This run uses the ASAP7 PDK with modified .lib files. The gates' delay, capacitance and power values were changed, so the results differ from those of the original ASAP7. The other PDK files (.lef, .gds, wire RC) are unchanged.

$ cat config.mk
export PLATFORM = asap7
export DESIGN_NAME = pipe_hazard_ctrl_flat
export DESIGN_NICKNAME = d
export VERILOG_FILES = /design/src/rtl/pipe_hazard_ctrl_if.sv /design/src/rtl/pipe_hazard_ctrl.sv /design/src/flat_wrapper.sv
export SDC_FILE = /design/constraint.sdc
export NUM_CORES = 1
export LEC_CHECK = 0
export ABC_CLOCK_PERIOD_IN_PS = 496
export BUFFER_PORTS_ARGS = -buffer_cell BUFx2_ASAP7_75t_R
export CAP_MARGIN = 40
export CORE_ASPECT_RATIO = 1.25
export CORE_UTILIZATION = 33
export CORNER = WC
export CTS_CLUSTER_SIZE = 10
export DETAILED_ROUTE_END_ITERATION = 12
export PLACE_DENSITY = 0.79
export SYNTH_ARGS = -nofsm -noshare
export SYNTH_HDL_FRONTEND = slang
export SYNTH_SLANG_ARGS = --single-unit
export WC_NLDM_LIB_FILES = /design/modified/asap7sc7p5t_AO_RVT_SS_nldm_211120.lib /design/modified/asap7sc7p5t_INVBUF_RVT_SS_nldm_220122.lib /design/modified/asap7sc7p5t_OA_RVT_SS_nldm_211120.lib /design/modified/asap7sc7p5t_SIMPLE_RVT_SS_nldm_211120.lib /design/modified/asap7sc7p5t_SEQ_RVT_SS_nldm_220123.lib
$ cat constraint.sdc
# times in ps, capacitances in fF
create_clock -name clk -period 496 [get_ports clk]
set_input_delay 124 -clock clk [delete_from_list [all_inputs] [get_ports clk]]
set_output_delay 124 -clock clk [all_outputs]
set_load 1 [all_outputs]
$ cat src/rtl/pipe_hazard_ctrl_if.sv
// Hazard-control bundle between the pipeline sequencer (master) and the pipeline
// stages / registers it steers (slave).
interface pipe_hazard_ctrl_if #(
    parameter int PC_WIDTH = 32,
    parameter int REG_W    = 5
);
    logic [REG_W-1:0]    id_rs1;
    logic [REG_W-1:0]    id_rs2;
    logic                id_use_rs1;
    logic                id_use_rs2;
    logic [REG_W-1:0]    ex_rd;
    logic                ex_mem_read;
    logic                ex_branch_taken;
    logic [PC_WIDTH-1:0] ex_branch_target;
    logic                ex_halt;
    logic                mem_req;
    logic                mem_ready;

    logic                pc_stall;
    logic                if_id_stall;
    logic                if_id_flush;
    logic                id_ex_stall;
    logic                id_ex_flush;
    logic                ex_mem_stall;
    logic                work_ena;
    logic                redirect_valid;
    logic [PC_WIDTH-1:0] redirect_pc;
    logic                halted;

    modport master (
        input  id_rs1, id_rs2, id_use_rs1, id_use_rs2, ex_rd, ex_mem_read,
               ex_branch_taken, ex_branch_target, ex_halt, mem_req, mem_ready,
        output pc_stall, if_id_stall, if_id_flush, id_ex_stall, id_ex_flush,
               ex_mem_stall, work_ena, redirect_valid, redirect_pc, halted
    );

    modport slave (
        output id_rs1, id_rs2, id_use_rs1, id_use_rs2, ex_rd, ex_mem_read,
               ex_branch_taken, ex_branch_target, ex_halt, mem_req, mem_ready,
        input  pc_stall, if_id_stall, if_id_flush, id_ex_stall, id_ex_flush,
               ex_mem_stall, work_ena, redirect_valid, redirect_pc, halted
    );
endinterface

$ cat src/rtl/pipe_hazard_ctrl.sv
// 5-stage pipeline sequencer: boot/halt sequencing, load-use, branch and memory-wait control.
// Optional perf counters when PIPE_HAZARD_CTRL_PERF_EN is defined.
module pipe_hazard_ctrl #(
    parameter int PC_WIDTH    = 32,
    parameter int BOOT_CYCLES = 4,
    parameter int REG_W       = 5
) (
    input  logic                clk,
    input  logic                rst_n,
    pipe_hazard_ctrl_if.master  hz
`ifdef PIPE_HAZARD_CTRL_PERF_EN
    ,
    output logic [31:0]         perf_stall_cnt,
    output logic [31:0]         perf_flush_cnt
`endif
);
    localparam int CNT_W = (BOOT_CYCLES > 1) ? $clog2(BOOT_CYCLES) : 1;

    typedef enum logic [1:0] {BOOT, RUN, MEM_WAIT, HALT} state_t;

    state_t              state;
    logic [CNT_W-1:0]    boot_cnt;
    logic                active;
    logic                mem_hold;
    logic                load_use;

    logic                pc_stall, if_id_stall, if_id_flush;
    logic                id_ex_stall, id_ex_flush, ex_mem_stall;
    logic                work_ena, redirect_valid, halted;
    logic [PC_WIDTH-1:0] redirect_pc;

    assign active   = (state == RUN) || (state == MEM_WAIT);
    // Wait is entered from a request in RUN; once waiting only mem_ready matters.
    assign mem_hold = ((state == RUN) && hz.mem_req && !hz.mem_ready) ||
                      ((state == MEM_WAIT) && !hz.mem_ready);
    assign load_use = hz.ex_mem_read && (hz.ex_rd != REG_W'(0)) &&
                      ((hz.id_use_rs1 && (hz.id_rs1 == hz.ex_rd)) ||
                       (hz.id_use_rs2 && (hz.id_rs2 == hz.ex_rd)));

    always_comb begin
        pc_stall       = 1'b0;
        if_id_stall    = 1'b0;
        if_id_flush    = 1'b0;
        id_ex_stall    = 1'b0;
        id_ex_flush    = 1'b0;
        ex_mem_stall   = 1'b0;
        work_ena       = 1'b0;
        redirect_valid = 1'b0;
        redirect_pc    = {PC_WIDTH{1'b0}};
        halted         = 1'b0;
        case (state)
            BOOT: pc_stall = 1'b1;
            HALT: begin
                pc_stall = 1'b1;
                halted   = 1'b1;
            end
            default: begin
                work_ena = 1'b1;
                if (mem_hold) begin
                    pc_stall     = 1'b1;
                    if_id_stall  = 1'b1;
                    id_ex_stall  = 1'b1;
                    ex_mem_stall = 1'b1;
                end else if (hz.ex_halt) begin
                    if_id_flush = 1'b1;
                    id_ex_flush = 1'b1;
                end else if (hz.ex_branch_taken) begin
                    if_id_flush    = 1'b1;
                    id_ex_flush    = 1'b1;
                    redirect_valid = 1'b1;
                    redirect_pc    = hz.ex_branch_target;
                end else if (load_use) begin
                    pc_stall    = 1'b1;
                    if_id_stall = 1'b1;
                    id_ex_flush = 1'b1;
                end
            end
        endcase
    end

    assign hz.pc_stall       = pc_stall;
    assign hz.if_id_stall    = if_id_stall;
    assign hz.if_id_flush    = if_id_flush;
    assign hz.id_ex_stall    = id_ex_stall;
    assign hz.id_ex_flush    = id_ex_flush;
    assign hz.ex_mem_stall   = ex_mem_stall;
    assign hz.work_ena       = work_ena;
    assign hz.redirect_valid = redirect_valid;
    assign hz.redirect_pc    = redirect_pc;
    assign hz.halted         = halted;

    always_ff @(posedge clk or negedge rst_n) begin
        if (!rst_n) begin
            state    <= BOOT;
            boot_cnt <= '0;
        end else begin
            case (state)
                BOOT: begin
                    if (boot_cnt == CNT_W'(BOOT_CYCLES - 1)) state <= RUN;
                    else boot_cnt <= boot_cnt + 1'b1;
                end
                RUN, MEM_WAIT: begin
                    if (mem_hold)        state <= MEM_WAIT;
                    else if (hz.ex_halt) state <= HALT;
                    else                 state <= RUN;
                end
                default: state <= HALT;
            endcase
        end
    end

`ifdef PIPE_HAZARD_CTRL_PERF_EN
    always_ff @(posedge clk or negedge rst_n) begin
        if (!rst_n) begin
            perf_stall_cnt <= '0;
            perf_flush_cnt <= '0;
        end else begin
            if (active && pc_stall && (perf_stall_cnt != 32'hFFFF_FFFF))
                perf_stall_cnt <= perf_stall_cnt + 32'd1;
            if (if_id_flush && (perf_flush_cnt != 32'hFFFF_FFFF))
                perf_flush_cnt <= perf_flush_cnt + 32'd1;
        end
    end
`endif
endmodule

$ cat src/flat_wrapper.sv
// flat-port wrapper written by rule: the top's interface ports become plain ports
module pipe_hazard_ctrl_flat 
#(
    parameter int PC_WIDTH    = 32,
    parameter int BOOT_CYCLES = 4,
    parameter int REG_W       = 5
)
  (clk, rst_n, hz_id_rs1, hz_id_rs2, hz_id_use_rs1, hz_id_use_rs2, hz_ex_rd, hz_ex_mem_read, hz_ex_branch_taken, hz_ex_branch_target, hz_ex_halt, hz_mem_req, hz_mem_ready, hz_pc_stall, hz_if_id_stall, hz_if_id_flush, hz_id_ex_stall, hz_id_ex_flush, hz_ex_mem_stall, hz_work_ena, hz_redirect_valid, hz_redirect_pc, hz_halted);
  pipe_hazard_ctrl_if #(.PC_WIDTH(PC_WIDTH), .REG_W(REG_W)) hz_i ();
  input  logic clk;
  input  logic rst_n;
  input wire logic [$bits(hz_i.id_rs1)-1:0] hz_id_rs1;
  input wire logic [$bits(hz_i.id_rs2)-1:0] hz_id_rs2;
  input wire logic [$bits(hz_i.id_use_rs1)-1:0] hz_id_use_rs1;
  input wire logic [$bits(hz_i.id_use_rs2)-1:0] hz_id_use_rs2;
  input wire logic [$bits(hz_i.ex_rd)-1:0] hz_ex_rd;
  input wire logic [$bits(hz_i.ex_mem_read)-1:0] hz_ex_mem_read;
  input wire logic [$bits(hz_i.ex_branch_taken)-1:0] hz_ex_branch_taken;
  input wire logic [$bits(hz_i.ex_branch_target)-1:0] hz_ex_branch_target;
  input wire logic [$bits(hz_i.ex_halt)-1:0] hz_ex_halt;
  input wire logic [$bits(hz_i.mem_req)-1:0] hz_mem_req;
  input wire logic [$bits(hz_i.mem_ready)-1:0] hz_mem_ready;
  output wire logic [$bits(hz_i.pc_stall)-1:0] hz_pc_stall;
  output wire logic [$bits(hz_i.if_id_stall)-1:0] hz_if_id_stall;
  output wire logic [$bits(hz_i.if_id_flush)-1:0] hz_if_id_flush;
  output wire logic [$bits(hz_i.id_ex_stall)-1:0] hz_id_ex_stall;
  output wire logic [$bits(hz_i.id_ex_flush)-1:0] hz_id_ex_flush;
  output wire logic [$bits(hz_i.ex_mem_stall)-1:0] hz_ex_mem_stall;
  output wire logic [$bits(hz_i.work_ena)-1:0] hz_work_ena;
  output wire logic [$bits(hz_i.redirect_valid)-1:0] hz_redirect_valid;
  output wire logic [$bits(hz_i.redirect_pc)-1:0] hz_redirect_pc;
  output wire logic [$bits(hz_i.halted)-1:0] hz_halted;
  assign hz_i.id_rs1 = hz_id_rs1;
  assign hz_i.id_rs2 = hz_id_rs2;
  assign hz_i.id_use_rs1 = hz_id_use_rs1;
  assign hz_i.id_use_rs2 = hz_id_use_rs2;
  assign hz_i.ex_rd = hz_ex_rd;
  assign hz_i.ex_mem_read = hz_ex_mem_read;
  assign hz_i.ex_branch_taken = hz_ex_branch_taken;
  assign hz_i.ex_branch_target = hz_ex_branch_target;
  assign hz_i.ex_halt = hz_ex_halt;
  assign hz_i.mem_req = hz_mem_req;
  assign hz_i.mem_ready = hz_mem_ready;
  assign hz_pc_stall = hz_i.pc_stall;
  assign hz_if_id_stall = hz_i.if_id_stall;
  assign hz_if_id_flush = hz_i.if_id_flush;
  assign hz_id_ex_stall = hz_i.id_ex_stall;
  assign hz_id_ex_flush = hz_i.id_ex_flush;
  assign hz_ex_mem_stall = hz_i.ex_mem_stall;
  assign hz_work_ena = hz_i.work_ena;
  assign hz_redirect_valid = hz_i.redirect_valid;
  assign hz_redirect_pc = hz_i.redirect_pc;
  assign hz_halted = hz_i.halted;
  pipe_hazard_ctrl #(.PC_WIDTH(PC_WIDTH), .BOOT_CYCLES(BOOT_CYCLES), .REG_W(REG_W)) u_core (.clk(clk), .rst_n(rst_n), .hz(hz_i));
endmodule
$ cat asap7_excerpts/config.mk
# Some lines of asap7/config.mk
# The design's config.mk overrides what is set with ?=.
export DONT_USE_CELLS          = *x1p*_ASAP7* *xp*_ASAP7*
export DONT_USE_CELLS          += SDF* ICG*
export IO_PLACER_H             ?= M4
export IO_PLACER_V             ?= M5
export MIN_ROUTING_LAYER       ?= M2
export MIN_CLK_ROUTING_LAYER   ?= M4
export MAX_ROUTING_LAYER       ?= M7
$ cat asap7_excerpts/tech.lef
# Some lines of asap7/lef/asap7_tech_1x_201209.lef
LAYER M2
  TYPE ROUTING ;
  DIRECTION HORIZONTAL ;
  WIDTH 0.018 ;
  PITCH 0.045 0.036 ;
END M2
LAYER M3
  TYPE ROUTING ;
  DIRECTION VERTICAL ;
  PITCH 0.036 ;
  WIDTH 0.018 ;
END M3
LAYER M4
  TYPE ROUTING ;
  DIRECTION HORIZONTAL ;
  PITCH 0.048 ;
  WIDTH 0.024 ;
END M4
LAYER M5
  TYPE ROUTING ;
  DIRECTION VERTICAL ;
  PITCH 0.048 ;
  WIDTH 0.024 ;
END M5
LAYER M6
  TYPE ROUTING ;
  DIRECTION HORIZONTAL ;
  PITCH 0.064 ;
  WIDTH 0.032 ;
END M6
LAYER M7
  TYPE ROUTING ;
  DIRECTION VERTICAL ;
  PITCH 0.064 ;
  WIDTH 0.032 ;
  TYPE ROUTING ;
  DIRECTION VERTICAL ;
END M7
# Some lines of asap7/lef/asap7sc7p5t_28_R_1x_220121a.lef
SITE asap7sc7p5t
  CLASS CORE ;
  SIZE 0.054 BY 0.270 ;
END asap7sc7p5t
$ cat asap7_excerpts/setRC.tcl
# Some lines of asap7/setRC.tcl
# Resistance in kohm and capacitance in fF, per um of wire. Final timing uses extracted values instead.
set_layer_rc -layer M2 -resistance 4.62311E-02 -capacitance 1.84542E-01
set_layer_rc -layer M3 -resistance 3.63251E-02 -capacitance 1.53955E-01
set_layer_rc -layer M4 -resistance 2.03083E-02 -capacitance 1.89434E-01
set_layer_rc -layer M5 -resistance 1.93005E-02 -capacitance 1.71593E-01
set_layer_rc -layer M6 -resistance 1.18619E-02 -capacitance 1.76146E-01
set_layer_rc -layer M7 -resistance 1.25311E-02 -capacitance 1.47030E-01
set_wire_rc -signal -resistance 3.23151E-02 -capacitance 1.73323E-01
set_wire_rc -clock -resistance 5.13971E-02 -capacitance 1.44549E-01
$ cat asap7_excerpts/modified/cells.lib
/* modified .lib: these are not the original PDK's values */
/* Excerpt of the modified library that the flow read. Cells: for some kinds of gate, the type with
   the most total area after synthesis of the first run. It also covers part of the worst setup path
   after synthesis of the first run. Delay tables are given for some arcs of that path, cut to the
   rows and columns near its slews and loads. The other tables are samples, cut to their first index
   points. All files have the units and conditions of the first. Other cells, attributes and tables
   are omitted. */
/* /design/modified/asap7sc7p5t_AO_RVT_SS_nldm_211120.lib (modified) */
library (asap7sc7p5t_AO_RVT_SS_nldm_211120) {
  delay_model : table_lookup;
  capacitive_load_unit (1,ff);
  leakage_power_unit : "1pW";
  time_unit : "1ps";
  voltage_unit : "1V";
  input_threshold_pct_fall : 50;
  input_threshold_pct_rise : 50;
  nom_voltage : 0.63;
  output_threshold_pct_fall : 50;
  output_threshold_pct_rise : 50;
  slew_lower_threshold_pct_fall : 10;
  slew_lower_threshold_pct_rise : 10;
  slew_upper_threshold_pct_fall : 90;
  slew_upper_threshold_pct_rise : 90;
  lu_table_template (delay_template_7x7_x1) {
    variable_1 : input_net_transition;
    variable_2 : total_output_net_capacitance;
  }
  cell (AO21x1_ASAP7_75t_R) {
    area : 0.08748;
    leakage_power () {
      value : 1707.26;
    }
    pin (Y) {
      direction : output;
      function : "(A1 * A2) + (B)";
      timing () {
        related_pin : "A1";
        timing_sense : positive_unate;
        timing_type : combinational;
        cell_rise (delay_template_7x7_x1) {
          index_1 ("5, 10");
          index_2 ("0.72, 1.44, 2.88");
          values ( \
            "32.8707, 39.8654, 52.7523", \
            "34.5528, 41.5517, 54.4367" \
          );
        }
      }
    }
    pin (A1) {
      direction : input;
      capacitance : 0.689438;
      rise_capacitance : 0.689438;
      fall_capacitance : 0.67946;
    }
    pin (A2) {
      direction : input;
      capacitance : 0.707858;
      rise_capacitance : 0.707539;
      fall_capacitance : 0.707858;
    }
    pin (B) {
      direction : input;
      capacitance : 0.709049;
      rise_capacitance : 0.703957;
      fall_capacitance : 0.709049;
    }
  }
}
/* /design/modified/asap7sc7p5t_INVBUF_RVT_SS_nldm_220122.lib (modified) */
library (asap7sc7p5t_INVBUF_RVT_SS_nldm_211120) {
  lu_table_template (delay_template_7x7_x1) {
    variable_1 : input_net_transition;
    variable_2 : total_output_net_capacitance;
  }
  cell (BUFx6f_ASAP7_75t_R) {
    area : 0.1458;
    leakage_power () {
      value : 3451.2;
    }
    pin (Y) {
      direction : output;
      function : "A";
      timing () {
        related_pin : "A";
        timing_sense : positive_unate;
        timing_type : combinational;
        cell_rise (delay_template_7x7_x1) {
          index_1 ("40, 80");
          index_2 ("2.88, 5.76, 11.52");
          values ( \
            "55.228, 61.5356, 72.9593", \
            "70.9178, 77.5541, 89.1401" \
          );
        }
      }
    }
    pin (A) {
      direction : input;
      capacitance : 1.13043;
      rise_capacitance : 1.13043;
      fall_capacitance : 1.1292;
    }
  }
  cell (INVx1_ASAP7_75t_R) {
    area : 0.04374;
    leakage_power () {
      value : 572.798;
    }
    pin (Y) {
      direction : output;
      function : "!A";
      timing () {
        related_pin : "A";
        timing_sense : negative_unate;
        timing_type : combinational;
        cell_rise (delay_template_7x7_x1) {
          index_1 ("20, 40, 80");
          index_2 ("1.44, 2.88, 5.76");
          values ( \
            "22.4323, 32.8335, 53.4278", \
            "30.0453, 41.3345, 61.9884", \
            "40.3217, 55.9149, 79.0031" \
          );
        }
      }
    }
    pin (A) {
      direction : input;
      capacitance : 0.61928;
      rise_capacitance : 0.61928;
      fall_capacitance : 0.61858;
    }
  }
}
/* /design/modified/asap7sc7p5t_OA_RVT_SS_nldm_211120.lib (modified) */
library (asap7sc7p5t_OA_RVT_SS_nldm_211120) {
  lu_table_template (delay_template_7x7_x1) {
    variable_1 : input_net_transition;
    variable_2 : total_output_net_capacitance;
  }
  cell (OA211x2_ASAP7_75t_R) {
    area : 0.11664;
    leakage_power () {
      value : 2289.61;
    }
    pin (Y) {
      direction : output;
      function : "(A1 * B * C) + (A2 * B * C)";
      timing () {
        related_pin : "A2";
        timing_sense : positive_unate;
        timing_type : combinational;
        cell_rise (delay_template_7x7_x1) {
          index_1 ("20, 40, 80, 160");
          index_2 ("2.88, 5.76, 11.52, 23.04");
          values ( \
            "50.8966, 62.4397, 83.104, 122.647", \
            "57.5373, 69.0724, 89.7306, 129.286", \
            "68.8299, 80.4114, 101.074, 140.684", \
            "83.7954, 95.6541, 116.483, 156.414" \
          );
        }
      }
    }
    pin (A1) {
      direction : input;
      capacitance : 0.629;
      rise_capacitance : 0.625575;
      fall_capacitance : 0.629;
    }
    pin (A2) {
      direction : input;
      capacitance : 0.66915;
      rise_capacitance : 0.66915;
      fall_capacitance : 0.668525;
    }
    pin (B) {
      direction : input;
      capacitance : 0.507269;
      rise_capacitance : 0.507269;
      fall_capacitance : 0.50031;
    }
    pin (C) {
      direction : input;
      capacitance : 0.521467;
      rise_capacitance : 0.521467;
      fall_capacitance : 0.511894;
    }
  }
}
/* /design/modified/asap7sc7p5t_SIMPLE_RVT_SS_nldm_211120.lib (modified) */
library (asap7sc7p5t_SIMPLE_RVT_SS_nldm_211120) {
  lu_table_template (delay_template_7x7_x1) {
    variable_1 : input_net_transition;
    variable_2 : total_output_net_capacitance;
  }
  power_lut_template (power_template_7x7_x1) {
    variable_1 : input_transition_time;
    variable_2 : total_output_net_capacitance;
  }
  cell (AND2x2_ASAP7_75t_R) {
    area : 0.08748;
    leakage_power () {
      value : 1806.77;
    }
    pin (Y) {
      direction : output;
      function : "(A * B)";
      timing () {
        related_pin : "B";
        timing_sense : positive_unate;
        timing_type : combinational;
        cell_rise (delay_template_7x7_x1) {
          index_1 ("20, 40, 80");
          index_2 ("1.44, 2.88, 5.76");
          values ( \
            "36.4773, 42.7671, 53.8838", \
            "43.4615, 49.7257, 60.818", \
            "53.6891, 60.1382, 71.4434" \
          );
        }
      }
      internal_power () {
        related_pin : "B";
        rise_power (power_template_7x7_x1) {
          index_1 ("5, 10, 20");
          index_2 ("1.44, 2.88");
          values ( \
            "0.069424, 0.072449", \
            "0.068575, 0.0713995", \
            "0.0667995, 0.0694155" \
          );
        }
      }
    }
    pin (A) {
      direction : input;
      capacitance : 0.478821;
      rise_capacitance : 0.478821;
      fall_capacitance : 0.467755;
    }
    pin (B) {
      direction : input;
      capacitance : 0.524715;
      rise_capacitance : 0.52418;
      fall_capacitance : 0.524715;
    }
  }
  cell (AND3x2_ASAP7_75t_R) {
    area : 0.10206;
    pin (Y) {
      direction : output;
      function : "(A * B * C)";
      timing () {
        related_pin : "C";
        timing_sense : positive_unate;
        timing_type : combinational;
        cell_rise (delay_template_7x7_x1) {
          index_1 ("20, 40, 80, 160");
          index_2 ("2.88, 5.76");
          values ( \
            "57.0697, 69.3481", \
            "61.2139, 73.482", \
            "69.0462, 81.4574", \
            "81.1051, 93.8042" \
          );
        }
      }
    }
    pin (A) {
      direction : input;
      capacitance : 0.586433;
      rise_capacitance : 0.586249;
      fall_capacitance : 0.586433;
    }
    pin (B) {
      direction : input;
      capacitance : 0.545146;
      rise_capacitance : 0.545146;
      fall_capacitance : 0.53496;
    }
    pin (C) {
      direction : input;
      capacitance : 0.580178;
      rise_capacitance : 0.580178;
      fall_capacitance : 0.568849;
    }
  }
  cell (MAJx2_ASAP7_75t_R) {
    area : 0.13122;
    leakage_power () {
      value : 2583.02;
    }
    pin (Y) {
      direction : output;
      function : "(A * B) + (A * C) + (B * C)";
      timing () {
        related_pin : "A";
        timing_sense : positive_unate;
        timing_type : combinational;
        cell_rise (delay_template_7x7_x1) {
          index_1 ("5, 10");
          index_2 ("1.44, 2.88, 5.76");
          values ( \
            "53.907, 63.9191, 81.2573", \
            "56.5002, 66.4844, 83.8437" \
          );
        }
      }
    }
    pin (A) {
      direction : input;
      capacitance : 0.516968;
      rise_capacitance : 0.516702;
      fall_capacitance : 0.516968;
    }
    pin (B) {
      direction : input;
      capacitance : 0.972994;
      rise_capacitance : 0.965182;
      fall_capacitance : 0.972994;
    }
    pin (C) {
      direction : input;
      capacitance : 0.820838;
      rise_capacitance : 0.820838;
      fall_capacitance : 0.81925;
    }
  }
  cell (NAND2x1_ASAP7_75t_R) {
    area : 0.08748;
    leakage_power () {
      value : 611.94;
    }
    pin (Y) {
      direction : output;
      function : "(!A) + (!B)";
      timing () {
        related_pin : "A";
        timing_sense : negative_unate;
        timing_type : combinational;
        cell_rise (delay_template_7x7_x1) {
          index_1 ("5, 10");
          index_2 ("0.72, 1.44");
          values ( \
            "22.6443, 29.8245", \
            "25.1316, 32.3734" \
          );
        }
      }
    }
    pin (A) {
      direction : input;
      capacitance : 1.25786;
      rise_capacitance : 1.25786;
      fall_capacitance : 1.21369;
    }
    pin (B) {
      direction : input;
      capacitance : 1.25724;
      rise_capacitance : 1.25712;
      fall_capacitance : 1.25724;
    }
  }
  cell (NOR2x1_ASAP7_75t_R) {
    area : 0.08748;
    leakage_power () {
      value : 1433.68;
    }
    pin (Y) {
      direction : output;
      function : "(!A * !B)";
      timing () {
        related_pin : "A";
        timing_sense : negative_unate;
        timing_type : combinational;
        cell_rise (delay_template_7x7_x1) {
          index_1 ("5, 10");
          index_2 ("0.72, 1.44");
          values ( \
            "13.108, 17.4791", \
            "14.6422, 19.0457" \
          );
        }
      }
    }
    pin (A) {
      direction : input;
      capacitance : 1.32569;
      rise_capacitance : 1.28746;
      fall_capacitance : 1.32569;
    }
    pin (B) {
      direction : input;
      capacitance : 1.34747;
      rise_capacitance : 1.34747;
      fall_capacitance : 1.34504;
    }
  }
  cell (OR4x1_ASAP7_75t_R) {
    area : 0.10206;
    leakage_power () {
      value : 929.655;
    }
    pin (Y) {
      direction : output;
      function : "(A) + (B) + (C) + (D)";
      timing () {
        related_pin : "A";
        timing_sense : positive_unate;
        timing_type : combinational;
        cell_rise (delay_template_7x7_x1) {
          index_1 ("5, 10, 20");
          index_2 ("0.72, 1.44");
          values ( \
            "22.4265, 28.1036", \
            "24.6066, 30.2847", \
            "28.72, 34.4099" \
          );
        }
      }
    }
    pin (A) {
      direction : input;
      capacitance : 0.659246;
      rise_capacitance : 0.659246;
      fall_capacitance : 0.655892;
    }
    pin (B) {
      direction : input;
      capacitance : 0.606757;
      rise_capacitance : 0.599142;
      fall_capacitance : 0.606757;
    }
    pin (C) {
      direction : input;
      capacitance : 0.601965;
      rise_capacitance : 0.592557;
      fall_capacitance : 0.601965;
    }
    pin (D) {
      direction : input;
      capacitance : 0.624686;
      rise_capacitance : 0.613196;
      fall_capacitance : 0.624686;
    }
  }
  cell (TIEHIx1_ASAP7_75t_R) {
    area : 0.04374;
    leakage_power () {
      value : 0.677112;
    }
    pin (H) {
      direction : output;
      function : "1";
    }
  }
  cell (XNOR2x2_ASAP7_75t_R) {
    area : 0.16038;
    leakage_power () {
      value : 1607.18;
    }
    pin (Y) {
      direction : output;
      function : "(A * B) + (!A * !B)";
      timing () {
        related_pin : "A";
        timing_sense : positive_unate;
        timing_type : combinational;
        when : "B";
        cell_rise (delay_template_7x7_x1) {
          index_1 ("5, 10, 20");
          index_2 ("1.44, 2.88, 5.76");
          values ( \
            "36.7375, 43.5174, 55.232", \
            "38.2622, 45.0445, 56.7601", \
            "41.2671, 48.037, 59.7563" \
          );
        }
      }
      internal_power () {
        related_pin : "B";
        when : "!A";
        rise_power (power_template_7x7_x1) {
          index_1 ("5, 10");
          index_2 ("1.44, 2.88");
          values ( \
            "0.227725, 0.230974", \
            "0.225641, 0.228822" \
          );
        }
      }
    }
    pin (A) {
      direction : input;
      capacitance : 1.11872;
      rise_capacitance : 1.11771;
      fall_capacitance : 1.11872;
    }
    pin (B) {
      direction : input;
      capacitance : 1.0649;
      rise_capacitance : 1.0649;
      fall_capacitance : 0.959324;
    }
  }
}
/* /design/modified/asap7sc7p5t_SEQ_RVT_SS_nldm_220123.lib (modified) */
library (asap7sc7p5t_SEQ_RVT_SS_nldm_220123) {
  lu_table_template (delay_template_7x7) {
    variable_1 : input_net_transition;
    variable_2 : total_output_net_capacitance;
  }
  power_lut_template (passive_power_template_7x1) {
    variable_1 : input_transition_time;
  }
  cell (DFFASRHQNx1_ASAP7_75t_R) {
    area : 0.37908;
    leakage_power () {
      value : 3323.64;
    }
    pin (QN) {
      direction : output;
      function : "IQN";
      timing () {
        related_pin : "CLK";
        timing_sense : non_unate;
        timing_type : rising_edge;
        cell_fall (delay_template_7x7) {
          index_1 ("5, 10");
          index_2 ("0.72, 1.44, 2.88");
          values ( \
            "81.9522, 91.4924, 105.972", \
            "83.8209, 93.3826, 107.865" \
          );
        }
      }
    }
    pin (CLK) {
      direction : input;
      capacitance : 0.447001;
      rise_capacitance : 0.447001;
      fall_capacitance : 0.446398;
      internal_power () {
        when : "(!D * !RESETN * !SETN * !QN)";
        rise_power (passive_power_template_7x1) {
          index_1 ("5, 10");
          values ( \
            "0.106134, 0.105348" \
          );
        }
      }
    }
    pin (D) {
      direction : input;
      capacitance : 0.543645;
      rise_capacitance : 0.543645;
      fall_capacitance : 0.537344;
    }
    pin (RESETN) {
      direction : input;
      capacitance : 0.725146;
      rise_capacitance : 0.725146;
      fall_capacitance : 0.722098;
    }
    pin (SETN) {
      direction : input;
      capacitance : 1.0572;
      rise_capacitance : 1.0572;
      fall_capacitance : 1.05668;
    }
    ff (IQN,IQNN) {
      clear : "!SETN";
      clocked_on : "CLK";
      next_state : "!D";
      preset : "!RESETN";
    }
  }
}
(results with the modified .lib)
### Word-level counts from Yosys, hierarchy flattened

Cells that the tools add are included.

| cells by class | value |
|---|---|
| add/subtract/negate cells | 1 |
| eq/ne operators | 7 |
| multiplexer cells | 29 |
| bitwise gates (word level) | 1 |
| reductions and logical operators | 15 |

Operators by type and width:

| operator | count |
|---|---|
| $mux W32 | 4 |
| $mux W1 | 21 |
| $eq A5 B5 Y1 | 2 |
| $logic_and A1 B1 Y1 | 7 |
| $eq A2 B2 Y1 const B | 3 |
| $mux W2 | 3 |
| $reduce_bool A5 Y1 | 1 |
| $pmux W2 S2 | 1 |
| $reduce_or A2 Y1 | 2 |
| $add A2 B1 Y2 const B | 1 |
| $eq A2 B1 Y1 const B | 1 |
| $logic_not A2 Y1 | 1 |
| $logic_or A1 B1 Y1 | 2 |
| $ne A2 B1 Y1 const B | 1 |
| $reduce_and A2 Y1 | 1 |
| $logic_not A1 Y1 | 1 |
| $not A1 Y1 | 1 |

| storage, ports and cells | value |
|---|---|
| register bits | 4 |
| bits of input ports | 56 |
| output and inout port bits | 41 |
| logic and storage cells | 55 |

### Depth between registers and ports, before layout

Gate-level depths: netlist of the first run.

| logic depth | value |
|---|---|
| word-level depth | 9 |
| gate-level depth with buffers | 6 |
| gate-level depth less buffers | 4 |

### Worst setup path after synthesis of the first run

No wires, ideal clock.

| timing path | value |
|---|---|
| path kind | flip-flop to output port |
| start | register u_core.state[1] |
| end | output hz_redirect_pc[10] |
| arrival time | 427.3 ps |
| data required time | 372.0 ps |
| setup slack | -55.3 ps |
| cell stages (with the launch flop) | 7 |
| buffers on the path | 2 |
| cells stage by stage | DFFASRHQNx1 > BUFx6f > INVx1 > AND3x2 > OA211x2 > BUFx6f > AND2x2 |

| between the ends | value |
|---|---|
| word-level cells in the longest chain between the ends | 6 |
| elaborated cells on any way between the ends | 11 |
| classes of those cells | eq/ne: 3; mux: 2; reduce/logical: 6 |

RTL lines:

| element | RTL line | source |
|---|---|---|
| from (decl) | pipe_hazard_ctrl.sv:21 | `state_t state;` |
| from (signal assigned) | pipe_hazard_ctrl.sv:94 | `state <= BOOT;` |
| from (signal assigned) | pipe_hazard_ctrl.sv:99 | `if (boot_cnt == CNT_W'(BOOT_CYCLES - 1)) state <= RUN;` |
| from (signal assigned) | pipe_hazard_ctrl.sv:103 | `if (mem_hold) state <= MEM_WAIT;` |
| $eq A2 B1 Y1 | pipe_hazard_ctrl.sv:34 | `assign mem_hold = ((state == RUN) && hz.mem_req && !hz.mem_ready) \|\|` |
| $logic_and A1 B1 Y1 (2 in a row) | pipe_hazard_ctrl.sv:34 |  |
| $logic_or A1 B1 Y1 | pipe_hazard_ctrl.sv:34 |  |
| $mux W32 | pipe_hazard_ctrl.sv:59 | `if (mem_hold) begin` |
| $mux W32 (*) | pipe_hazard_ctrl.sv:51 | `case (state)` |
| to (decl) | flat_wrapper.sv:31 | `output wire logic [$bits(hz_i.redirect_pc)-1:0] hz_redirect_pc;` |

Mark *: on every way between the ends. The rest lies on a longest branch, timed or not.

### Worst setup path after layout of the first run

| timing path | value |
|---|---|
| start | register u_core.state[0] |
| end | output hz_redirect_pc[6] |

Same word-level chain as after synthesis.

### Cells and area after synthesis of the first run, for the excerpt's cell types

Cells by type:

| library cell | count | area (sq um) |
|---|---|---|
| AND2x2 | 27 | 2.362 |
| XNOR2x2 | 10 | 1.604 |
| DFFASRHQNx1 | 4 | 1.516 |
| BUFx6f | 4 | 0.583 |
| NOR2x1 | 4 | 0.350 |
| OA211x2 | 3 | 0.350 |
| AO21x1 | 3 | 0.262 |
| INVx1 | 4 | 0.175 |
| MAJx2 | 1 | 0.131 |
| AND3x2 | 1 | 0.102 |
| OR4x1 | 1 | 0.102 |
| NAND2x1 | 1 | 0.087 |
| TIEHIx1 | 1 | 0.044 |
| other types (14) | 27 | 3.368 |
| all cells | 91 | 11.037 |

### Cell delays on the worst setup path before layout of the first run

No wires, ideal clock.

| start of the path | value |
|---|---|
| path kind | flip-flop to output port |
| clock arrival at the launching flip-flop | 0.0 ps |

Arc by arc:

| library cell | timing arc | edge in and out | slew at the input (ps) | load capacitance (fF) | cell delay (ps) | arrival at the output (ps) |
|---|---|---|---|---|---|---|
| DFFASRHQNx1 | CLK->QN | rise->fall | 0.0 | 1.13 | 85.5 | 85.5 |
| BUFx6f | A->Y | fall->fall | 41.4 | 6.55 | 68.0 | 153.5 |
| INVx1 | A->Y | fall->rise | 32.0 | 2.14 | 32.4 | 185.8 |
| AND3x2 | C->Y | rise->rise | 42.7 | 3.48 | 64.3 | 250.2 |
| OA211x2 | A2->Y | rise->rise | 41.4 | 6.03 | 70.4 | 320.6 |
| BUFx6f | A->Y | rise->rise | 57.0 | 5.24 | 67.2 | 387.8 |
| AND2x2 | B->Y | rise->rise | 34.1 | 1.00 | 39.5 | 427.3 |

| end of the path | value |
|---|---|
| arrival time | 427.3 ps |
| data required time | 372.0 ps |
| setup slack | -55.3 ps |

(results with the modified .lib)
==> results.yml, run 1 <==
run_status:
  status: "finished with violations"
  violations: "setup timing"
clock_network:
  cts_root_buf: "BUFx2"
  insertion_delay_ps: 89
  h-tree-depth: 1
  cts_tree: "done"
  clk_path_buf_depth: 2
  clock-sinks: 4
  numCtsBuffers: 3
  cts.clk_slew.worst_paths_ps: 24
power:
  peakVddDrop_mv: 0.527
  leakagePower_nw: 343
  p_total_mw: 0.0209
  powerDensity_nw_per_um2: 930
die:
  start_util_pct: 34.6
  placementRows: 23
  dieArea_um2: 60.7
  ios: 97
  dieWidth_um: 7.17
  die_h_um: 8.47
  coreArea_um2: 31.9
place:
  place_area_um2: 19.4
  dp_slack_ps: -111
  place_inst: 241
  place.gp.congestion: 0.500
  port_buffers: 96
  dp_hpwl_um: 337
routing:
  vias: 1249
  wl_per_cell_um: 1.72
  vias_per_cell: 5.08
  drt_iter0_drc: 4
  wl_um: 423
  drc: 0
  dr.pass1.iters: 2
  antenna_left: 0
critical_path:
  r2r_slack_ps: 56
  start_kind: "register"
  rr_endpoint: "u_core.state[1]"
  crit_path_cell_trace: "INVx4 -> OA211x2 -> OA211x2 -> AND2x2 -> BUFx6f"
  crit_family: "compound AO/OA/AOI/OAI gates"
  crit_arrival_ps: 505
  worstPathRequired_ps: 372
  crit_type: "reg2out"
  cp_slowest_cell: "DFFASRHQNx1"
  end_kind: "output port"
  slowest_delay_ps: 119
  reg2reg_from: "u_core.state[0]"
  critPathLaunch: "u_core.state[0]"
  r2r_cells: 6
  critPathMostFrequentCell: "OA211x2"
  cp_num_buf_inv: 2
  path_max_fanout: 16
sta:
  max-slew-margin-rel_pct: 63.4
  timing.fmax_mhz: 1590
  setup_violations: 40
  min_period_ps: 629
  maxSlewViolCount: 0
  setup_ws_ps: -133
  worstMarginPinSlew_ps: 117
  worst_hold_slack_ps: 40.1
  setup_tns_ps: -4755
  hold_viol: 0
  rsz0062_at_grt: "true"
  post-route-period-util_pct: 127
  finClkSkew_ps: 4.29
final_layout:
  stdcell_count: 246
  nets: 258
  layout_commonest_cell: "BUFx2"
  drive_gt1_share_pct: 85.0
  final_cell_mix: "BUFx2, BUFx6f, AND2x2, XNOR2x2, AND2x4"
  n_fill_cell: 141
  final_util_pct: 70.6
  diodes: 0
  area.growth.synth_to_final_pct: 104
  design_area_um2: 22.5
global_route:
  overflow: 0
  grt_first_pass_wirelength_um: 648
  grt.total_usage_pct: 8.51
  grt_max_degree: 18
  grt_pass1_vias: 1332
hold_path:
  hold_class: "in2async"
synth:
  yosysSeqAreaShare_pct: 13.7
  post_synth_num_cell_types: 27
  ys_warn_count: 1
  syn_avg_cell_area_um2: 0.121
  ys_seq_elements: 4
  synth_cells: 91
  netlist_area_um2: 11.0
flow_run:
  drv_cap: 0
[cells in the mapped netlist (all sizes together)]
master     instances  share of area [%]
NOR2               4                3.2
AO21               3                2.4
DFFASRHQN          4                 14
OR2                1               0.79
AO22               1                1.2
AOI21              2                2.1
AND4               3                2.8
OR3                1               0.79
INV                5                2.2
AND3               3                2.5
OR4                1               0.92
TIEHI              1               0.40
XNOR2             10                 15
OA21               2                1.8
MAJ                1                1.2
OA22               1                1.3
BUF                6                8.3
OAI21              1                1.1
AND2              36                 33
NAND2              1               0.79
OA211              3                3.2
XOR2               1                1.5
[routing by layer]
layer | up-vias | track usage [%] | wire length, um
M2 | 600 | 15.4 | 137
M5 | 0 | 3.80 | 38
M4 | 31 | 4.48 | 59
M1 | 509 | - | -
M6 | 0 | 0 | 0
M7 | - | 0 | 0
M3 | 109 | 17.8 | 188
[worst register-to-register path, stage by stage (launching register included)]
cell         delay, ps
DFFASRHQNx1        125
INVx4               23
BUFx2               63
AOI21x1             35
BUFx2               69
OR2x2               48
MAJx2               72
[how the worst max path moves through the flow]
stage | end | slack (ps) | depth (start not counted)
final | hz_redirect_pc[6] | -133 | 5
after global routing | hz_id_ex_flush | -150 | 6
after global placement | hz_redirect_pc[8] | -107 | 6
after floorplan | hz_redirect_pc[10] | -47 | 6
after CTS | hz_if_id_stall | -138 | 5
after detailed placement | hz_redirect_pc[16] | -111 | 6
[sequential cells by signal, indices dropped and copies added (netlist names)]
name             count
u_core.boot_cnt      2
u_core.state         2
[cells by family (layout without fill, tap and decap cells)]
logic type                 Yosys count  count (layout)  share of synthesized area, %
xor gates and xnor gates            11              11                          16.0
and+or+nand+nor                     50              50                          45.0
other                                1               4                         0.396
DFF                                  4               4                          13.7
AOI/OAI and AO/OA                   13              14                          13.1
buffers and inverters               11             116                          10.6
adders and majority gates            1               1                          1.19
[power by group]
group	total (mW)	switching [mW]	internal, mW
Clock	0.00659	0.00266	0.00393
Combinational	0.0108	0.00450	0.00600
Sequential	0.00349	0.000496	0.00299
Total	0.0209	0.00765	0.0129
[what timing repair did]
item	4_1_cts	5_1_grt
resized for setup	80	1
setup buffers	0	1
pin swaps	2	1
hold buffers	0	0
gates cloned	1	0
endpoints found under the setup margin	41	41
[area by class of cell]
| class | instances | area (um2) | area share (%) |
|---|---|---|---|
| clock buffers | 3 | 0.219 | 0.972 |
| inverters | 5 | 0.277 | 1.23 |
| multi-input cells | 76 | 8.43 | 37.5 |
| flip-flops and latches | 4 | 1.52 | 6.74 |
| well taps | 46 | 1.34 | 5.96 |
| tie cells | 4 | 0.175 | 0.778 |
| repair buffers | 108 | 10.5 | 46.9 |
No activity file was read; power rests on OpenSTA's default activity.
==> inputs of run 2 (changes only) <==
--- a/config.mk
+++ b/config.mk
@@ -13,6 +13,7 @@
 export CORNER = WC
 export CTS_CLUSTER_SIZE = 10
 export DETAILED_ROUTE_END_ITERATION = 12
+export MAX_ROUTING_LAYER = M5
 export PLACE_DENSITY = 0.79
 export SYNTH_ARGS = -nofsm -noshare
 export SYNTH_HDL_FRONTEND = slang
==> constraint.sdc (replaced) <==
# times in ps, capacitances in fF
create_clock -name clk -period 496 [get_ports clk]
set_input_delay 24.8 -clock clk [delete_from_list [all_inputs] [get_ports clk]]
set_output_delay 24.8 -clock clk [all_outputs]
set_load 1 [all_outputs]
(results with the modified .lib)
==> run 2 against run 1 <==
Compared with the run above:
- flip-flop and latch count did not move
- combinational power barely moved
- global-route usage rose by 2.3 points
- cell area fell by 9.1%
- the flow still finishes with violations (setup timing)
- register-to-register slack improved by 51 ps
- core utilization fell by 6.4 points
- wire length fell by 2.4%
- setup slack improved by 110 ps
- sequential share of layout area rose by 0.67 points
- die area did not move
- power rose by 0.54%
- largest cell class is now multi-input combinational cells
==> results.yml, run 2 (synthesis gave the netlist of run 1 again) <==
sta:
  hold_viol: 0
  setup_tns_ps: -641
  maxSlewViolCount: 0
  max-slew-margin-rel_pct: 73.4
  setup_ws_ps: -23.9
  worst_hold_slack_ps: 26.0
  worstMarginPinSlew_ps: 85.1
  timing.fmax_mhz: 1920
  finClkSkew_ps: 4.41
  rsz0062_at_grt: "true"
  min_period_ps: 520
  setup_violations: 35
  post-route-period-util_pct: 105
final_layout:
  layout_commonest_cell: "BUFx2"
  drive_gt1_share_pct: 84.3
  stdcell_count: 244
  area.growth.synth_to_final_pct: 85.3
  final_cell_mix: "BUFx2, AND2x2, XNOR2x2, AND2x4, BUFx6f"
  top_regs: "u_core.boot_cnt x2, u_core.state x2"
  diodes: 0
  nets: 256
power:
  peakVddDrop_mv: 0.514
  powerDensity_nw_per_um2: 1030
  leakagePower_nw: 271
  p_total_mw: 0.0210
die:
  start_util_pct: 34.6
  ios: 97
  placementRows: 23
  die_h_um: 8.47
  dieArea_um2: 60.7
  coreArea_um2: 31.9
  dieWidth_um: 7.17
clock_network:
  cts_tree: "done"
  cts.clk_slew.worst_paths_ps: 26
  cts_root_buf: "BUFx2"
  h-tree-depth: 1
  insertion_delay_ps: 92
  clk_path_buf_depth: 2
  numCtsBuffers: 3
  clock-sinks: 4
critical_path:
  slowest_delay_ps: 116
  cp_num_buf_inv: 2
  crit_arrival_ps: 495
  r2r_cells: 4
  crit_path_end: "hz_redirect_pc[25]"
  path_max_fanout: 8
  r2r_slack_ps: 107
  end_kind: "output port"
  crit_cells: 5
  worstPathRequired_ps: 471
  crit_family: "compound AO/OA/AOI/OAI gates"
  critPathMostFrequentCell: "OA211x2"
  rr_endpoint: "u_core.state[0]"
  reg2reg_from: "u_core.state[0]"
  crit_path_cell_trace: "INVx3 -> OA211x2 -> OA211x2 -> AND2x4 -> BUFx6f"
  start_kind: "register"
  crit_type: "reg2out"
  cp_slowest_cell: "DFFASRHQNx1"
  critPathLaunch: "u_core.state[0]"
flow_run:
  drv_cap: 0
global_route:
  overflow: 0
  grt_pass1_vias: 1304
  m2_usage_pct: 14.4
  top_usage_layer: "M3"
  m3_usage_pct: 18.2
  grt_first_pass_wirelength_um: 630
  grt_max_degree: 10
  use_m4_pct: 4.63
  grt.total_usage_pct: 10.8
routing:
  dr.pass1.iters: 2
  vias_per_cell: 5.16
  wl_per_cell_um: 1.69
  vias: 1260
  antenna_left: 0
  drc: 0
  drt_iter0_drc: 10
  wl_um: 413
run_status:
  violations: "setup timing"
  status: "finished with violations"
hold_path:
  hold_class: "in2async"
place:
  port_buffers: 96
  place_inst: 234
  dp_hpwl_um: 346
  place.gp.congestion: 0.559
  dp_slack_ps: 17.3
run 2: cell types whose count changed in the layout (fill, tap and decap cells not counted):
cell,change
INVx1,+1
BUFx3,+1
OA211x2,+2
INVx4,-1
BUFx2,+22
INVx2,-1
INVx3,+1
BUFx6f,-27
run 2: final cells by class:
cell class,instances,area (um2)
Timing Repair Buffer,104,8.30
Tap cell,46,1.34
Clock buffer,3,0.219
Inverter,5,0.248
Fill cell,174,11.4
Multi-Input combinational cell,78,8.66
Tie cell,4,0.175
Sequential cell,4,1.52
run 2: worst min-delay path by stage:
| stage | startpoint | end | slack, ps | cells after the start |
|---|---|---|---|---|
| 2_1_floorplan | rst_n | u_core.boot_cnt[0] | -4 | 0 |
| 3_3_place_gp | rst_n | u_core.boot_cnt[0] | 36 | 1 |
| 3_5_place_dp | rst_n | u_core.boot_cnt[1] | 38 | 1 |
| 4_1_cts | rst_n | u_core.boot_cnt[1] | 24 | 3 |
| 5_1_grt | rst_n | u_core.boot_cnt[1] | 21 | 3 |
| 6_report | rst_n | u_core.state[1] | 26 | 3 |
run 2: worst min-delay path: stages:
cell	delay [ps]
BUFx2	33
BUFx2	44
BUFx2	60
run 2: metrics by stage:
step,instance area (um2),util (%)
after floorplan,11.2,-
after global placement,18.9,59.3
after detailed placement,18.9,59.3
after CTS,20.4,64.1
after global routing,20.5,64.2
final,20.5,64.2
run 2: metal layers:
metal  vias up  wire [um]
M6           0          0
M1         511          -
M5           0         34
M4          34         71
M7           -          0
M2         596        123
M3         119        183
run 2: power by group:
group	internal, mW	total, mW	switching (mW)	leakage (nW)
logic	0.00581	0.0106	0.00449	261
clock network	0.00394	0.00699	0.00305	1.73
registers	0.00299	0.00348	0.000486	8.36
total	0.0127	0.0210	0.00803	271
run 2: what timing repair did:
action,in CTS,in global routing
resized for setup,21,3
setup buffers,2,0
pin swaps,12,1
gates cloned,3,0
hold buffers,2,0
setup endpoints to repair,36,36
hold endpoints to repair,4,0
==> inputs of run 3 (changes only) <==
==> constraint.sdc (replaced) <==
# times in ps, capacitances in fF
create_clock -name clk -period 496 [get_ports clk]
set_input_delay 24.8 -clock clk [delete_from_list [all_inputs] [get_ports clk]]
set_output_delay 24.8 -clock clk [all_outputs]
set_load 2 [all_outputs]
(results with the modified .lib)
==> run 3 against run 2 <==
Compared with the run above:
- the run still ends with setup timing unresolved
- critical path depth is the same
- core utilization grew 3.4 points
- wire length grew 2.2%
- global-route usage grew 0.21 points
- flip-flop and latch count is the same
- first-iteration DRC count grew 40%
- sequential power is essentially flat
- non-clock buffer count is the same
- highest routed layer unchanged
==> results.yml, run 3 (synthesis gave the netlist of run 1 again) <==
final_layout:
  diodes: 0
  final_util_pct: 67.6
  top_regs: "u_core.boot_cnt x2, u_core.state x2"
  multiInputGateArea_um2: 8.66
  layout_commonest_cell: "BUFx2"
  drive_gt1_share_pct: 84.3
  final_cell_mix: "BUFx2, AND2x2, BUFx6f, XNOR2x2, AND2x4"
  n_fill_cell: 148
  area.growth.synth_to_final_pct: 95.2
  final-seq-area_um2: 1.52
  nets: 256
  stdcell_count: 244
clock_network:
  clk_path_buf_depth: 2
  cts.clk_slew.worst_paths_ps: 25
  cts_tree: "done"
  h-tree-depth: 1
  insertion_delay_ps: 89
  numCtsBuffers: 3
  clock-sinks: 4
  cts_root_buf: "BUFx2"
run_status:
  violations: "setup timing"
  status: "finished with violations"
power:
  leakagePower_nw: 312
  peakVddDrop_mv: 0.538
  p_total_mw: 0.0208
  powerDensity_nw_per_um2: 964
die:
  dieArea_um2: 60.7
  placementRows: 23
  die_h_um: 8.47
  dieWidth_um: 7.17
  ios: 97
  start_util_pct: 34.6
  coreArea_um2: 31.9
place:
  dp_slack_ps: 11.1
  place_inst: 234
  port_buffers: 96
  place.gp.congestion: 0.559
  dp_hpwl_um: 341
sta:
  finClkSkew_ps: 4.18
  worstMarginPinSlew_ps: 85.2
  post-route-period-util_pct: 104
  setup_ws_ps: -20.7
  maxSlewViolCount: 0
  min_period_ps: 517
  max-slew-margin-rel_pct: 73.4
  rsz0062_at_grt: "true"
  setup_violations: 35
  timing.fmax_mhz: 1940
  hold_viol: 0
  worst_hold_slack_ps: 27.4
global_route:
  grt_first_pass_wirelength_um: 642
  grt_pass1_vias: 1276
  overflow: 0
  grt.total_usage_pct: 11.0
  grt_max_degree: 10
critical_path:
  start_kind: "register"
  r2r_slack_ps: 113
  crit_type: "reg2out"
  path_max_fanout: 8
  end_kind: "output port"
  crit_arrival_ps: 492
  worstPathRequired_ps: 471
routing:
  wl_um: 422
  vias: 1258
  antenna_left: 0
  drc: 0
  drt_iter0_drc: 14
  dr.pass1.iters: 2
  vias_per_cell: 5.16
  wl_per_cell_um: 1.73
flow_run:
  drv_cap: 0
hold_path:
  hold_class: "in2async"
## run 3: cell types whose count changed in the layout (fill, tap and decap cells not counted)
cell and change:
BUFx4f +1, BUFx2 -17, BUFx3 +2, BUFx6f +14
## run 3: per-stage QoR
stage	cell area, um2	TNS, ps
floorplan	11.2	0
global placement	18.9	0
detailed placement	18.9	0
CTS	21.5	-566
global route	21.5	-1092
finish	21.5	-560
## run 3: timing repair
action / CTS / global route
pin swaps: 22 / 6
endpoints found under the hold margin: 4 / 0
setup buffers: 2 / 0
resized for setup: 58 / 4
endpoints found under the setup margin: 36 / 36
gates cloned: 3 / 0
hold buffers: 2 / 0
## run 3: critical path, cell delays in order (launching register included)
cell         delay [ps]
DFFASRHQNx1         115
INVx1                34
AND3x2               77
OA211x2              79
AND2x4               43
BUFx2                52
## run 3: layout make-up
| cell class | instances | area share, % |
|---|---|---|
| clock buffers | 3 | 1.01 |
| inverters | 5 | 1.15 |
| multi-input cells | 78 | 40.2 |
| flip-flops and latches | 4 | 7.04 |
| well taps | 46 | 6.22 |
| tie cells | 4 | 0.812 |
| repair buffers | 104 | 43.6 |
## run 3: worst paths after layout
path / from / to / cells past startpoint
setup / recovery: u_core.state[1] / hz_redirect_pc[26] / 5
hold / removal: rst_n / u_core.boot_cnt[1] / 3
setup reg to reg: u_core.state[0] / u_core.state[0] / 4
hold reg to reg: u_core.boot_cnt[1] / u_core.boot_cnt[1] / 1
max in group asynchronous: rst_n / u_core.state[0] / 3
min in group clk: hz_mem_ready / u_core.state[0] / 4
## run 3: power breakdown
group	switching [mW]	leakage, nW	internal, mW
combinational	0.00450	302	0.00581
sequential	0.000489	8.36	0.00299
clock	0.00274	1.73	0.00393
total	0.00773	312	0.0127
## run 3: routing by layer
layer,track usage (%),routed length (um)
M2,14.8,131
M3,18.8,189
M4,4.98,68
M5,2.51,32
M6,-,0
M7,-,0
